$ cat config.mk
export PLATFORM = asap7
export DESIGN_NAME = boot_run_sequencer
export DESIGN_NICKNAME = d
export VERILOG_FILES = /design/src/rtl/boot_run_sequencer.sv
export SDC_FILE = /design/constraint.sdc
export NUM_CORES = 1
export LEC_CHECK = 0
export BUFFER_PORTS_ARGS = -buffer_cell BUFx2_ASAP7_75t_R
export CORE_MARGIN = 1.2
export CORE_UTILIZATION = 50
export CORNER = WC
export DETAILED_ROUTE_END_ITERATION = 10
export GPL_TIMING_DRIVEN = 0
export PLACE_DENSITY = 0.86
export SETUP_SLACK_MARGIN = 40.0
export SLEW_MARGIN = 15
export SYNTH_ARGS = -nofsm -noshare
export SYNTH_HDL_FRONTEND = slang
export SYNTH_SLANG_ARGS = --single-unit
$ cat constraint.sdc
# times in ps, capacitances in fF
create_clock -name clk_i -period 1841 [get_ports clk_i]
set_input_delay 460.25 -clock clk_i [delete_from_list [all_inputs] [get_ports clk_i]]
set_output_delay 460.25 -clock clk_i [all_outputs]
set_load 5 [all_outputs]
$ cat src/rtl/boot_run_sequencer.sv
// Run-control sequencer: latches boot straps, sequences the SoC reset and optional
// firmware preload, then supervises the run until an exit or a watchdog timeout.
module boot_run_sequencer #(
    parameter int RESET_WAIT_CYCLES = 50,
    parameter bit JTAG_DPI          = 1'b0,
    parameter int CNT_W             = 32
) (
    input  logic             clk_i,
    input  logic             rst_ni,
    input  logic             start_i,
    input  logic             boot_select_i,
    input  logic             execute_from_flash_i,
    input  logic             load_done_i,
    input  logic             exit_valid_i,
    input  logic [31:0]      exit_value_i,
    input  logic [CNT_W-1:0] maxcycles_i,
    output logic             soc_rst_no,
    output logic             boot_select_o,
    output logic             execute_from_flash_o,
    output logic             load_req_o,
    output logic             exit_loop_o,
    output logic             done_o,
    output logic             pass_o,
    output logic             timeout_o,
    output logic [31:0]      exit_code_o,
    output logic [CNT_W-1:0] cycle_cnt_o,
    output logic [2:0]       state_o
);

    typedef enum logic [2:0] {
        S_IDLE      = 3'd0,
        S_RST_HOLD  = 3'd1,
        S_POST_WAIT = 3'd2,
        S_LOAD      = 3'd3,
        S_EXIT_LOOP = 3'd4,
        S_RUN       = 3'd5,
        S_DONE      = 3'd6
    } state_t;

    localparam logic [31:0]      WAIT_LAST = 32'(RESET_WAIT_CYCLES - 1);
    localparam logic [CNT_W-1:0] CNT_ONE   = {{(CNT_W-1){1'b0}}, 1'b1};
    localparam logic [CNT_W-1:0] CNT_MAX   = {CNT_W{1'b1}};

    state_t            r_state;
    state_t            w_nextState;
    logic [31:0]       r_waitCnt;
    logic [31:0]       w_waitCntNext;

    logic              r_socRstN;
    logic              r_bootSel;
    logic              r_execFlash;
    logic              r_loadReq;
    logic              r_exitLoop;
    logic              r_done;
    logic              r_pass;
    logic              r_timeout;
    logic [31:0]       r_exitCode;
    logic [CNT_W-1:0]  r_cycleCnt;

    logic              w_bootSelNext;
    logic              w_execFlashNext;
    logic              w_doneNext;
    logic              w_passNext;
    logic              w_timeoutNext;
    logic [31:0]       w_exitCodeNext;
    logic [CNT_W-1:0]  w_cycleCntNext;

    logic              w_startOk;
    logic              w_waitDone;
    logic              w_wdExpired;
    logic              w_exitTaken;

    assign w_startOk   = start_i && ((r_state == S_IDLE) || (r_state == S_DONE));
    assign w_waitDone  = (r_waitCnt == WAIT_LAST);
    assign w_wdExpired = (maxcycles_i != '0) && (r_cycleCnt >= maxcycles_i);
    assign w_exitTaken = (r_state == S_RUN) && exit_valid_i;

    always_ff @(posedge clk_i or negedge rst_ni) begin
        if (!rst_ni) begin
            r_state   <= S_IDLE;
            r_waitCnt <= '0;
        end else begin
            r_state   <= w_nextState;
            r_waitCnt <= w_waitCntNext;
        end
    end

    // Watchdog takes priority everywhere except over an exit seen in RUN.
    always_comb begin
        w_nextState = r_state;
        case (r_state)
            S_IDLE:      if (start_i) w_nextState = S_RST_HOLD;
            S_RST_HOLD:  if (w_waitDone) w_nextState = S_POST_WAIT;
            S_POST_WAIT: begin
                if (w_wdExpired)
                    w_nextState = S_DONE;
                else if (w_waitDone)
                    w_nextState = (!r_bootSel && !JTAG_DPI) ? S_LOAD : S_RUN;
            end
            S_LOAD: begin
                if (w_wdExpired)      w_nextState = S_DONE;
                else if (load_done_i) w_nextState = S_EXIT_LOOP;
            end
            S_EXIT_LOOP: w_nextState = w_wdExpired ? S_DONE : S_RUN;
            S_RUN:       if (exit_valid_i || w_wdExpired) w_nextState = S_DONE;
            S_DONE:      if (start_i) w_nextState = S_RST_HOLD;
            default:     w_nextState = S_IDLE;
        endcase
    end

    always_comb begin
        w_waitCntNext = '0;
        if (!w_startOk && ((r_state == S_RST_HOLD) || (r_state == S_POST_WAIT)))
            w_waitCntNext = w_waitDone ? '0 : r_waitCnt + 32'd1;
    end

    always_comb begin
        w_bootSelNext   = r_bootSel;
        w_execFlashNext = r_execFlash;
        w_doneNext      = r_done;
        w_passNext      = r_pass;
        w_timeoutNext   = r_timeout;
        w_exitCodeNext  = r_exitCode;
        w_cycleCntNext  = r_cycleCnt;
        if (w_startOk) begin
            w_bootSelNext   = boot_select_i;
            w_execFlashNext = boot_select_i & execute_from_flash_i;
            w_doneNext      = 1'b0;
            w_passNext      = 1'b0;
            w_timeoutNext   = 1'b0;
            w_exitCodeNext  = '0;
            w_cycleCntNext  = '0;
        end else begin
            if (w_exitTaken) begin
                w_exitCodeNext = exit_value_i;
                w_passNext     = (exit_value_i == 32'd0);
                w_doneNext     = 1'b1;
            end else if ((w_nextState == S_DONE) && (r_state != S_DONE)) begin
                w_timeoutNext = 1'b1;
                w_doneNext    = 1'b1;
                w_passNext    = 1'b0;
            end
            if (r_socRstN && (r_state != S_DONE) && (r_cycleCnt != CNT_MAX))
                w_cycleCntNext = r_cycleCnt + CNT_ONE;
        end
    end

    // Pin-level outputs are registered from the next state so they line up with state_o.
    always_ff @(posedge clk_i or negedge rst_ni) begin
        if (!rst_ni) begin
            r_socRstN   <= 1'b0;
            r_loadReq   <= 1'b0;
            r_exitLoop  <= 1'b0;
            r_bootSel   <= 1'b0;
            r_execFlash <= 1'b0;
            r_done      <= 1'b0;
            r_pass      <= 1'b0;
            r_timeout   <= 1'b0;
            r_exitCode  <= '0;
            r_cycleCnt  <= '0;
        end else begin
            r_socRstN   <= (w_nextState != S_IDLE) && (w_nextState != S_RST_HOLD);
            r_loadReq   <= (w_nextState == S_LOAD);
            r_exitLoop  <= (w_nextState == S_EXIT_LOOP);
            r_bootSel   <= w_bootSelNext;
            r_execFlash <= w_execFlashNext;
            r_done      <= w_doneNext;
            r_pass      <= w_passNext;
            r_timeout   <= w_timeoutNext;
            r_exitCode  <= w_exitCodeNext;
            r_cycleCnt  <= w_cycleCntNext;
        end
    end

    assign soc_rst_no           = r_socRstN;
    assign boot_select_o        = r_bootSel;
    assign execute_from_flash_o = r_execFlash;
    assign load_req_o           = r_loadReq;
    assign exit_loop_o          = r_exitLoop;
    assign done_o               = r_done;
    assign pass_o               = r_pass;
    assign timeout_o            = r_timeout;
    assign exit_code_o          = r_exitCode;
    assign cycle_cnt_o          = r_cycleCnt;
    assign state_o              = r_state;

endmodule

==> flow_metrics.py, run 1 <==
metrics = {
    "global_route": {
        "grt_first_pass_wirelength_mm": 3.25,
        "gr-usage-all-layers": 0.0956,
        "gr-total-overflow": 0,
        "grt_start_max_net_pins": 51,
        "first_global_vias": 6708,
    },
    "drt": {
        "routed-via-count": 7275,
        "avgRoutedWirePerCell_um": 1.96,
        "drcViolationCount": 0,
        "route.detailed.vias_per_inst": 6.98,
        "drt_pass1_iterations": 4,
        "ant_nets": 0,
        "detail_route.wirelength_mm": 2.04,
        "detailedRoute.firstIterationViolations": 156,
    },
    "yosys": {
        "yosys_warnings": 1,
        "synth.yosys.seq_area_share": 0.436,
        "synth.avg_cell_area_um2": 0.138,
        "syn-cell-area_um2": 93.1,
        "netlist-cell-type-count": 34,
        "postSynthRegisterBits": 107,
        "netlist_instances": 677,
    },
    "cts": {
        "clock_latency_ps": 99,
        "clock-root-buffer": "BUFx4",
        "cts_htree_levels": 3,
        "cts.repair_timing.setup_buffer_count": 0,
        "post_cts_hold_fix_bufs": 0,
        "clock-sinks": 107,
        "cts.path.max_buffers": 2,
        "cts_resized": 0,
        "cts_buffers": 9,
        "tritoncts_clock_tree": "built",
        "clk_transition_reported_paths_ps": 47,
    },
    "floorplanning": {
        "die_width_um": 16.0,
        "row_count": 49,
        "floorplan.io_pins": 146,
        "initial_utilization": 0.519,
        "dieArea_um2": 257,
        "core-area_um2": 179,
        "fp.dieH_um": 16.0,
    },
    "placed_design": {
        "port_buffers": 144,
        "gp_routability_congestion": 0.566,
        "dp_hpwl_mm": 1.62,
    },
    "sta": {
        "fin_hold_ws_ps": 85.8,
        "slew_violations": 0,
        "grt_setup_unrepaired": "false",
        "final_report_setup_violation_count": 0,
        "final.setup_skew_ps": 7.61,
        "fin_crit_sh": 0.501,
        "actual_transition_at_the_worst_max_transition_pin_ps": 105,
        "setup_total_negative_slack_ps": 0,
        "worst_slew_margin": 0.672,
        "fmaxAchievable_ghz": 1.08,
        "hold_violation_count_in_the_final_report": 0,
        "min_period_ps": 923,
    },
    "power_and_ir_drop": {
        "power_uw": 204,
        "power.density_mw_per_mm2": 1790,
        "leakage_uw": 1.26,
        "vdd.ir_drop.worst_mv": 0.709,
    },
    "setup_path": {
        "critical_path_arrival_ps": 1017,
        "worstSetupPathType": "primary input to flip-flop",
        "crit_fanout": 4,
        "worst_ep_required_time_ps": 1935,
        "r2r_setup_slack_ps": 948,
        "crit_path_end_kind": "flip-flop",
        "cp-start-kind": "primary input",
        "worst_r2r_path_depth": 9,
    },
    "status": {
        "run_status": "complete, no violations",
    },
    "hold_path": {
        "worst_hold_path.num_cells": 1,
        "hold_path_class": "flip-flop to flip-flop",
    },
    "finish": {
        "leading_cell_type_in_the_layout_fill_and_taps_excluded": "BUFx2",
        "layout_common_cells": "206 x BUFx2, 107 x DFFASRHQNx1, 107 x TIEHIx1",
        "layout.nets": 1011,
        "syn2layout_area_growth_pct": 22.1,
        "post_route_cells_drive_above_1_share": 0.396,
        "antenna_cells_inserted": 0,
    },
    "run": {
        "maxCapViolCount": 0,
    },
}
cells by family (layout without fill, tap and decap cells):
logic type | count (synthesis) | count (layout) | share of synthesized area
xor+xnor | 31 | 31 | 0.0534
fa+ha+maj | 9 | 9 | 0.0127
buf+inv | 148 | 309 | 0.0896
other cells | 1 | 107 | 0.000470
simple gates | 245 | 245 | 0.246
compound gates | 136 | 136 | 0.163
flops | 107 | 107 | 0.436
state kept, by name, indices dropped and copies added (netlist names):
signal                flops
pass_o                    1
cycle_cnt_o              32
r_waitCnt                32
exit_loop_o               1
exit_code_o              32
state_o                   3
load_req_o                1
soc_rst_no                1
timeout_o                 1
boot_select_o             1
execute_from_flash_o      1
done_o                    1
per-layer routing:
layer,part of all wire,up-vias,GRT usage,wire [µm]
M1,-,2744,-,-
M2,0.36,3937,0.219,740
M3,0.48,497,0.186,972
M4,0.10,97,0.0238,211
M5,0.058,0,0.0402,119
M6,0,0,0,0
M7,0,-,0,0
path summary, 6_finish.rpt:
check                                       start                          end
max reg2reg                r_waitCnt[0]$_DFF_PN0_      r_waitCnt[31]$_DFF_PN0_
min in group asynchronous                  rst_ni  cycle_cnt_o[10]$_DFFE_PN0P_
min reg2reg                    done_o$_DFFE_PN0P_           done_o$_DFFE_PN0P_
max in group asynchronous                  rst_ni      r_waitCnt[10]$_DFF_PN0_
min                            done_o$_DFFE_PN0P_           done_o$_DFFE_PN0P_
max                               maxcycles_i[13]           pass_o$_DFFE_PN0P_
report_power, final:
part / internal (µW) / leakage [µW] / switching [µW] / total (µW)
logic: 52.0 / 1.02 / 61.8 / 115
clock network: 11.6 / 0.0301 / 18.0 / 29.7
registers: 53.4 / 0.205 / 5.71 / 59.3
total: 117 / 1.26 / 85.6 / 204
critical path: stages:
cell     delay [ps]
BUFx2            29
XNOR2x2          55
OR5x1            84
AO21x1           39
OA211x2          55
OA222x2          50
OA211x2          60
OA21x2           44
OR3x1            58
AO32x1           52
BUFx2            29
cell type report:
cell class                      instances  area (µm²)
Clock buffer                           11        1.33
Inverter                               85        3.75
Multi-Input combinational cell        421        44.1
Timing Repair Buffer                  146        11.3
Fill cell                             997        65.7
Sequential cell                       107        40.6
Tie cell                              107        4.68
Clock inverter                          4       0.394
Buffer                                 63        4.59
Tap cell                               98        2.86
stage by stage:
step	util	cell area (µm²)	instances	setup slack, ps
detailed placement	0.624	112	1027	818
global placement	0.619	111	1025	819
CTS	0.634	114	1042	925
finish	0.634	114	1042	918
floorplan	-	97.7	783	883
global route	0.634	114	1042	920
cell usage after synthesis:
cell type,count,area share
BUFx2,63,0.049
XNOR2x2,25,0.043
INVx3,1,0.00078
NAND3x1,1,0.0017
OAI21x1,16,0.020
AO22x1,5,0.0070
AO21x1,44,0.041
NOR2x1,13,0.012
OA22x2,7,0.011
OAI22x1,2,0.0031
NOR3x1,2,0.0034
INVx1,84,0.039
XOR2x2,6,0.010
MAJx2,9,0.013
OA211x2,41,0.051
AND3x1,56,0.053
AOI22x1,1,0.0016
AO32x1,2,0.0025
DFFASRHQNx1,107,0.44
OA222x2,1,0.0019
AOI211x1,1,0.0019
AND2x2,25,0.023
OR5x1,18,0.023
OR4x1,22,0.024
TIEHIx1,1,0.00047
OR2x2,27,0.025
NAND2x1,36,0.034
AO221x1,2,0.0031
AO211x2,1,0.0025
OR3x1,27,0.025
OA21x2,7,0.0077
AOI21x1,6,0.0075
AND5x1,7,0.0088
AND4x1,11,0.012
No activity file was read; power rests on OpenSTA's default activity.
==> inputs of run 2 (changes only) <==
--- a/config.mk
+++ b/config.mk
@@ -5,13 +5,14 @@
 export SDC_FILE = /design/constraint.sdc
 export NUM_CORES = 1
 export LEC_CHECK = 0
+export ABC_AREA = 1
 export BUFFER_PORTS_ARGS = -buffer_cell BUFx2_ASAP7_75t_R
 export CORE_MARGIN = 1.2
 export CORE_UTILIZATION = 50
 export CORNER = WC
 export DETAILED_ROUTE_END_ITERATION = 10
 export GPL_TIMING_DRIVEN = 0
-export PLACE_DENSITY = 0.86
+export PLACE_DENSITY = 0.85
 export SETUP_SLACK_MARGIN = 40.0
 export SLEW_MARGIN = 15
 export SYNTH_ARGS = -nofsm -noshare
==> constraint.sdc (replaced) <==
# times in ps, capacitances in fF
create_clock -name clk_i -period 879 [get_ports clk_i]
set_input_delay 219.75 -clock clk_i [delete_from_list [all_inputs] [get_ports clk_i]]
set_output_delay 219.75 -clock clk_i [all_outputs]
set_load 5 [all_outputs]
==> run 2 against run 1 <==
  * Synthesized cell count grew 22%
  * Sequential share of layout area shrank 3.7 points
  * Largest cell class unchanged
  * Combinational power grew 75%
  * First-iteration DRC count shrank 6.4%
  * Largest power group unchanged
  * Critical path depth grew 2
  * Area after synthesis grew 14%
  * Critical endpoint is now cycle_cnt_o[29]$_DFFE_PN0P_
  * Core utilization shrank 2.1 points
==> flow_metrics.py, run 2 <==
metrics = {
    "drt": {
        "ant_nets": 0,
        "detail_route.wirelength_mm": 2.15,
        "routed-via-count": 7990,
        "wl_m4_um": 255,
        "route.detailed.vias_per_inst": 6.65,
        "avgRoutedWirePerCell_um": 1.79,
        "drcViolationCount": 0,
        "m2Wirelength_um": 752,
        "detailedRoute.firstIterationViolations": 146,
        "drt_pass1_iterations": 4,
        "routed-wl-m3_mm": 1.05,
    },
    "yosys": {
        "compound_gate_portion_of_the_synthesized_area": 0.160,
        "synth_async_sr_flop_share": 1.00,
        "synth_simple_gate_area_frac": 0.306,
        "synth.top_cells.by_count": "128 x INVx1, 107 x DFFASRHQNx1, 91 x NAND2x1",
        "netlist-cell-type-count": 39,
        "ys_top_cells_by_area": "DFFASRHQNx1 38%, NAND2x1 7.5%, NOR2x1 6.5%, INVx1 5.3%, AOI21x1 4.7%",
        "synth.most_common_cell": "INVx1",
        "synth_top_flop_cell": "DFFASRHQNx1",
        "yosys_warnings": 1,
        "synth_largest_type_area_fraction": 0.383,
        "synth_comb_area_leader": "simple AND/OR/NAND/NOR gates",
        "yosys.area.top_type": "DFFASRHQNx1",
        "synth.yosys.seq_area_share": 0.383,
        "synth_xor_xnor_area_share": 0.0488,
        "postSynthRegisterBits": 107,
        "syn-cell-area_um2": 106,
        "synth_fa_ha_area_frac": 0,
        "netlist_instances": 827,
        "synth.avg_cell_area_um2": 0.128,
    },
    "sta": {
        "slew_violations": 0,
        "actual_transition_at_the_worst_max_transition_pin_ps": 108,
        "hold_violation_count_in_the_final_report": 0,
        "final.setup_skew_ps": 9.93,
        "fin_crit_sh": 0.715,
        "worst_slew_margin": 0.662,
        "min_period_ps": 628,
        "fmaxAchievable_ghz": 1.59,
        "grt_setup_unrepaired": "false",
        "setup_total_negative_slack_ps": 0,
        "final_report_setup_violation_count": 0,
    },
    "cts": {
        "post_cts_hold_fix_bufs": 0,
        "clock_latency_ps": 100,
        "tritoncts_clock_tree": "built",
        "cts.repair_timing.setup_buffer_count": 0,
        "cts.path.max_buffers": 2,
        "clk_transition_reported_paths_ps": 50,
        "cts_resized": 0,
        "cts_htree_levels": 3,
        "cts_buffers": 9,
        "clock-sinks": 107,
        "clock-root-buffer": "BUFx4",
    },
    "setup_path": {
        "crit_fanout": 10,
        "regToRegEndpoint": "cycle_cnt_o[29]$_DFFE_PN0P_",
        "worstSetupPathType": "flip-flop to flip-flop",
        "cp-start-kind": "flip-flop",
        "worst_ep_required_time_ps": 954,
        "crit_path_end_kind": "flip-flop",
        "r2r_setup_slack_ps": 251,
        "origin_of_the_critical_flop_to_flop_path": "cycle_cnt_o[1]$_DFFE_PN0P_",
        "worst_r2r_path_depth": 13,
        "critical_path_arrival_ps": 703,
    },
    "finish": {
        "post_route_cells_drive_above_1_share": 0.321,
        "layout_common_cells": "193 x BUFx2, 128 x INVx1, 107 x DFFASRHQNx1, 107 x TIEHIx1, 91 x NAND2x1",
        "leading_cell_type_in_the_layout_fill_and_taps_excluded": "BUFx2",
        "antenna_cells_inserted": 0,
        "layout.nets": 1161,
        "syn2layout_area_growth_pct": 19.9,
        "layout.filler_cells": 1089,
    },
    "global_route": {
        "groute.layer.m3.usage": 0.187,
        "gr-total-overflow": 0,
        "m2_usage": 0.206,
        "first_global_vias": 7486,
        "grt_start_max_net_pins": 42,
        "grt.m4_usage": 0.0323,
        "grt_busiest_layer": "M2",
        "grt_first_pass_wirelength_mm": 3.51,
        "gr-usage-all-layers": 0.0920,
    },
    "placed_design": {
        "port_buffers": 144,
        "dp_hpwl_mm": 1.76,
        "gp_routability_congestion": 0.567,
    },
    "power_and_ir_drop": {
        "vdd.ir_drop.worst_mv": 1.16,
        "leakage_uw": 1.39,
        "power.density_mw_per_mm2": 2940,
        "power_uw": 373,
    },
    "status": {
        "run_status": "complete, no violations",
    },
    "hold_path": {
        "worstHoldStart": "pass_o$_DFFE_PN0P_",
        "hold_path_class": "flip-flop to flip-flop",
        "worst_hold_path.num_cells": 1,
        "timing.hold.worst_endpoint": "pass_o$_DFFE_PN0P_",
    },
    "floorplanning": {
        "floorplan.io_pins": 146,
        "dieArea_um2": 287,
        "core-area_um2": 207,
        "fp.dieH_um": 16.9,
        "row_count": 53,
        "initial_utilization": 0.511,
        "die_width_um": 16.9,
    },
    "run": {
        "maxCapViolCount": 0,
    },
}
[run 2: cell types whose count changed after synthesis, moves of 13 or more]
cell     change
AO21x1      -26
AO32x1      +30
AOI21x1     +37
BUFx2       -13
INVx1       +44
NAND2x1     +55
NOR2x1      +66
OA211x2     -41
OA21x2      +23
OR3x1       -18
OR5x1       -14
[run 2: worst max path at each step]
stage | slack (ps) | to | cells past startpoint | start
after floorplan | 261 | exit_loop_o$_DFF_PN0_ | 12 | maxcycles_i[31]
after global placement | 183 | pass_o$_DFFE_PN0P_ | 14 | maxcycles_i[31]
after detailed placement | 178 | pass_o$_DFFE_PN0P_ | 14 | maxcycles_i[30]
after CTS | 256 | cycle_cnt_o[29]$_DFFE_PN0P_ | 13 | cycle_cnt_o[1]$_DFFE_PN0P_
after global routing | 236 | cycle_cnt_o[29]$_DFFE_PN0P_ | 13 | cycle_cnt_o[1]$_DFFE_PN0P_
final | 251 | cycle_cnt_o[29]$_DFFE_PN0P_ | 13 | cycle_cnt_o[1]$_DFFE_PN0P_
[run 2: layout make-up]
| cell class | instances | area [µm²] | share of cell area |
|---|---|---|---|
| clock buffer | 10 | 1.09 | 0.00862 |
| clock inverter | 6 | 0.977 | 0.00770 |
| buffer | 56 | 4.49 | 0.0354 |
| tie | 107 | 4.68 | 0.0369 |
| tap | 106 | 3.09 | 0.0244 |
| inverter | 139 | 6.31 | 0.0498 |
| sequential | 107 | 40.6 | 0.320 |
| timing repair buffer | 146 | 11.2 | 0.0884 |
| multi-input combinational | 524 | 54.4 | 0.429 |
[run 2: kinds of logic after synthesis]
group	after synthesis
and+or+nand+nor	340
buffers and inverters	195
AOI/OAI and AO/OA	152
DFF	107
xor gates and xnor gates	32
other	1
[run 2: metrics by stage]
stage               setup slack, ps   util  hold slack (ps)  area (µm²)  std cells
floorplan                       261      -             79.1         110        933
global placement                183  0.599             82.1         124       1183
detailed placement              178  0.602             83.7         125       1185
CTS                             256  0.612             82.8         127       1201
global route                    236  0.612             84.8         127       1201
finish                          251  0.612             81.9         127       1201
[run 2: critical path, stage by stage, from the launching register on]
cell and delay, ps:
DFFASRHQNx1 135, NOR2x1 42, AND3x2 60, AND2x4 36, NAND2x2 19, INVx3 16, NAND2x2 17, NOR2x2 28
AND2x4 43, NAND2x2 23, NAND2x2 56, BUFx6f 53, OA21x2 36, OA21x2 31
[run 2: power breakdown]
part	total [µW]	internal, µW	switching, µW
logic	201	77.4	122
registers	112	99.7	12.3
clock network	60.3	20.9	39.4
total	373	198	174
[run 2: metal layers]
metal  vias up  part of all wire
M7           -                 0
M6           0           0.00047
M5           2             0.040
M4          87              0.12
M3         517              0.49
M2        4303              0.35
M1        3081                 -
==> inputs of run 3 (changes only) <==
--- a/config.mk
+++ b/config.mk
@@ -5,14 +5,14 @@
 export SDC_FILE = /design/constraint.sdc
 export NUM_CORES = 1
 export LEC_CHECK = 0
-export ABC_AREA = 1
+export ABC_AREA = 0
 export BUFFER_PORTS_ARGS = -buffer_cell BUFx2_ASAP7_75t_R
 export CORE_MARGIN = 1.2
 export CORE_UTILIZATION = 50
 export CORNER = WC
 export DETAILED_ROUTE_END_ITERATION = 10
 export GPL_TIMING_DRIVEN = 0
-export PLACE_DENSITY = 0.85
+export PLACE_DENSITY = 0.86
 export SETUP_SLACK_MARGIN = 40.0
 export SLEW_MARGIN = 15
 export SYNTH_ARGS = -nofsm -noshare
==> constraint.sdc (replaced) <==
# times in ps, capacitances in fF
create_clock -name clk_i -period 620 [get_ports clk_i]
set_input_delay 155 -clock clk_i [delete_from_list [all_inputs] [get_ports clk_i]]
set_output_delay 155 -clock clk_i [all_outputs]
set_load 5 [all_outputs]
==> run 3 against run 2 <==
  * The run now ends with negative setup slack unresolved
  * Sequential share of layout area increased by 2.2 points
  * Core utilization rose by 4.9 points
  * Critical path depth down 4
  * Global-route usage rose by 0.80 points
  * Total power is 62% higher
  * Sequential power is 55% higher
  * First-iteration DRC count rose by 28%
  * Maximum frequency decreased by 13%
  * Die area is 10% lower
  * Largest cell class unchanged
==> flow_metrics.py, run 3 (synthesized netlist as in run 1, its figures left out) <==
metrics = {
    "finish": {
        "leading_cell_type_in_the_layout_fill_and_taps_excluded": "BUFx2",
        "post_route_cells_drive_above_1_share": 0.435,
        "syn2layout_area_growth_pct": 27.5,
        "stdcell_area_um2": 119,
        "layout.nets": 1067,
        "layout_common_cells": "236 x BUFx2, 107 x DFFASRHQNx1, 107 x TIEHIx1",
        "antenna_cells_inserted": 0,
    },
    "cts": {
        "post_cts_hold_fix_bufs": 0,
        "tritoncts_clock_tree": "built",
        "cts_htree_levels": 3,
        "cts.path.max_buffers": 2,
        "clk_transition_reported_paths_ps": 44,
        "cts_buffers": 9,
        "clock-sinks": 107,
        "clock_latency_ps": 97,
        "clock-root-buffer": "BUFx4",
    },
    "power_and_ir_drop": {
        "power.density_mw_per_mm2": 5100,
        "leakage_uw": 1.39,
        "power_uw": 605,
        "vdd.ir_drop.worst_mv": 2.24,
    },
    "floorplanning": {
        "dieArea_um2": 257,
        "row_count": 49,
        "initial_utilization": 0.519,
        "die_width_um": 16.0,
        "core-area_um2": 179,
        "fp.dieH_um": 16.0,
        "floorplan.io_pins": 146,
    },
    "setup_path": {
        "critical_path.max_stage_delay_ps": 105,
        "worstSetupPathType": "flip-flop to flip-flop",
        "crit_fanout": 3,
        "crit_slowest_cell": "DFFASRHQNx1",
        "critical_path_arrival_ps": 792,
        "crit_path_end_kind": "flip-flop",
        "crit_path_cell_trace": "OR5x1 > OR5x1 > OR5x1 > OR5x1 > OR3x1 > OR5x1 > OR4x1 > XOR2x2 > AND2x2",
        "cp-start-kind": "flip-flop",
        "crit_path_frequent_cell": "OR5x1",
        "worst_ep_required_time_ps": 687,
    },
    "sta": {
        "hold_violation_count_in_the_final_report": 0,
        "setup_slack_ps": -105,
        "slew_violations": 0,
        "final.setup_skew_ps": 7.73,
        "grt_setup_unrepaired": "true",
        "actual_transition_at_the_worst_max_transition_pin_ps": 99.8,
        "min_period_ps": 725,
        "worst_slew_margin": 0.688,
        "fmaxAchievable_ghz": 1.38,
        "fin_crit_sh": 1.17,
        "final_report_setup_violation_count": 12,
        "fin_hold_ws_ps": 43.4,
    },
    "global_route": {
        "gr-usage-all-layers": 0.0999,
        "first_global_vias": 6965,
        "gr-total-overflow": 0,
        "grt_first_pass_wirelength_mm": 3.41,
        "grt_start_max_net_pins": 49,
    },
    "placed_design": {
        "dp_hpwl_mm": 1.62,
        "placement.cell_area_um2": 112,
        "gp_routability_congestion": 0.554,
        "port_buffers": 144,
    },
    "drt": {
        "drcViolationCount": 0,
        "routed-wl-m3_mm": 1.04,
        "m2Wirelength_um": 754,
        "ant_nets": 0,
        "drt_pass1_iterations": 4,
        "wl_m4_um": 235,
        "detail_route.wirelength_mm": 2.14,
        "route.detailed.vias_per_inst": 6.86,
        "detailedRoute.firstIterationViolations": 187,
        "avgRoutedWirePerCell_um": 1.95,
        "routed-via-count": 7524,
    },
    "hold_path": {
        "hold_path_class": "primary input to async pin",
    },
    "status": {
        "run_status": "complete, but fails checks",
        "violations_in_the_final_reports": "negative setup slack",
    },
    "run": {
        "maxCapViolCount": 0,
    },
}
## run 3: changes by cell type in the layout (fill, tap and decap cells not counted), sizes merged, moves of 18 or more
cell,delta
NOR2,-74
BUF,+64
NAND2,-62
INV,-56
OA211,+41
AOI21,-37
AO32,-30
AO21,+26
OA21,-23
OR3,+18
## run 3: final cells by class
cell class | instances | area, µm²
inverters | 85 | 3.81
plain buffers | 63 | 4.75
well taps | 98 | 2.86
fillers | 926 | 60.7
repair buffers | 202 | 16.0
tie cells | 107 | 4.68
clock inverters | 2 | 0.146
flip-flops and latches | 107 | 40.6
clock buffers | 11 | 1.30
multi-input cells | 421 | 44.6
## run 3: report_power, final
part           internal [µW]  switching (µW)
sequential               159            15.2
combinational            161             188
clock                   31.2            49.7
total                    351             253
## run 3: worst max-delay path: cells and delay by family (launching register included)
family | cells | cell delay, ps
xor+xnor | 1 | 53
simple gates | 8 | 536
flops | 1 | 105
## run 3: worst paths after layout
kind                                              from                           to  slack [ps]  cells past startpoint
min in group clk_i               timeout_o$_DFFE_PN0P_        timeout_o$_DFFE_PN0P_          83                      1
worst min register to register   timeout_o$_DFFE_PN0P_        timeout_o$_DFFE_PN0P_          83                      1
max in group asynchronous                       rst_ni      r_waitCnt[29]$_DFF_PN0_         467                      2
worst max-delay path            r_waitCnt[4]$_DFF_PN0_      r_waitCnt[31]$_DFF_PN0_        -105                      9
worst max register to register  r_waitCnt[4]$_DFF_PN0_      r_waitCnt[31]$_DFF_PN0_        -105                      9
worst min-delay path                            rst_ni  cycle_cnt_o[11]$_DFFE_PN0P_          43                      1
## run 3: metrics by stage
step / cells / util / worst slack (ps) / setup TNS, ps
floorplan: 783 / - / -185 / -1109
global placement: 1025 / 0.621 / -224 / -1829
detailed placement: 1027 / 0.625 / -229 / -1867
CTS: 1085 / 0.655 / -103 / -715
global route: 1096 / 0.662 / -107 / -836
finish: 1096 / 0.662 / -105 / -752
## run 3: what timing repair did
item	4_1_cts	5_1_grt
setup endpoints to repair	37	31
pin swaps	35	25
resized for setup	16	15
setup buffers	45	11
## run 3: layer usage
metal,part of all wire,up-vias,GRT usage
M3,0.48,549,0.198
M1,-,2853,-
M6,0,0,0
M4,0.11,103,0.0232
M7,0,-,0
M5,0.054,0,0.0391
M2,0.35,4019,0.229
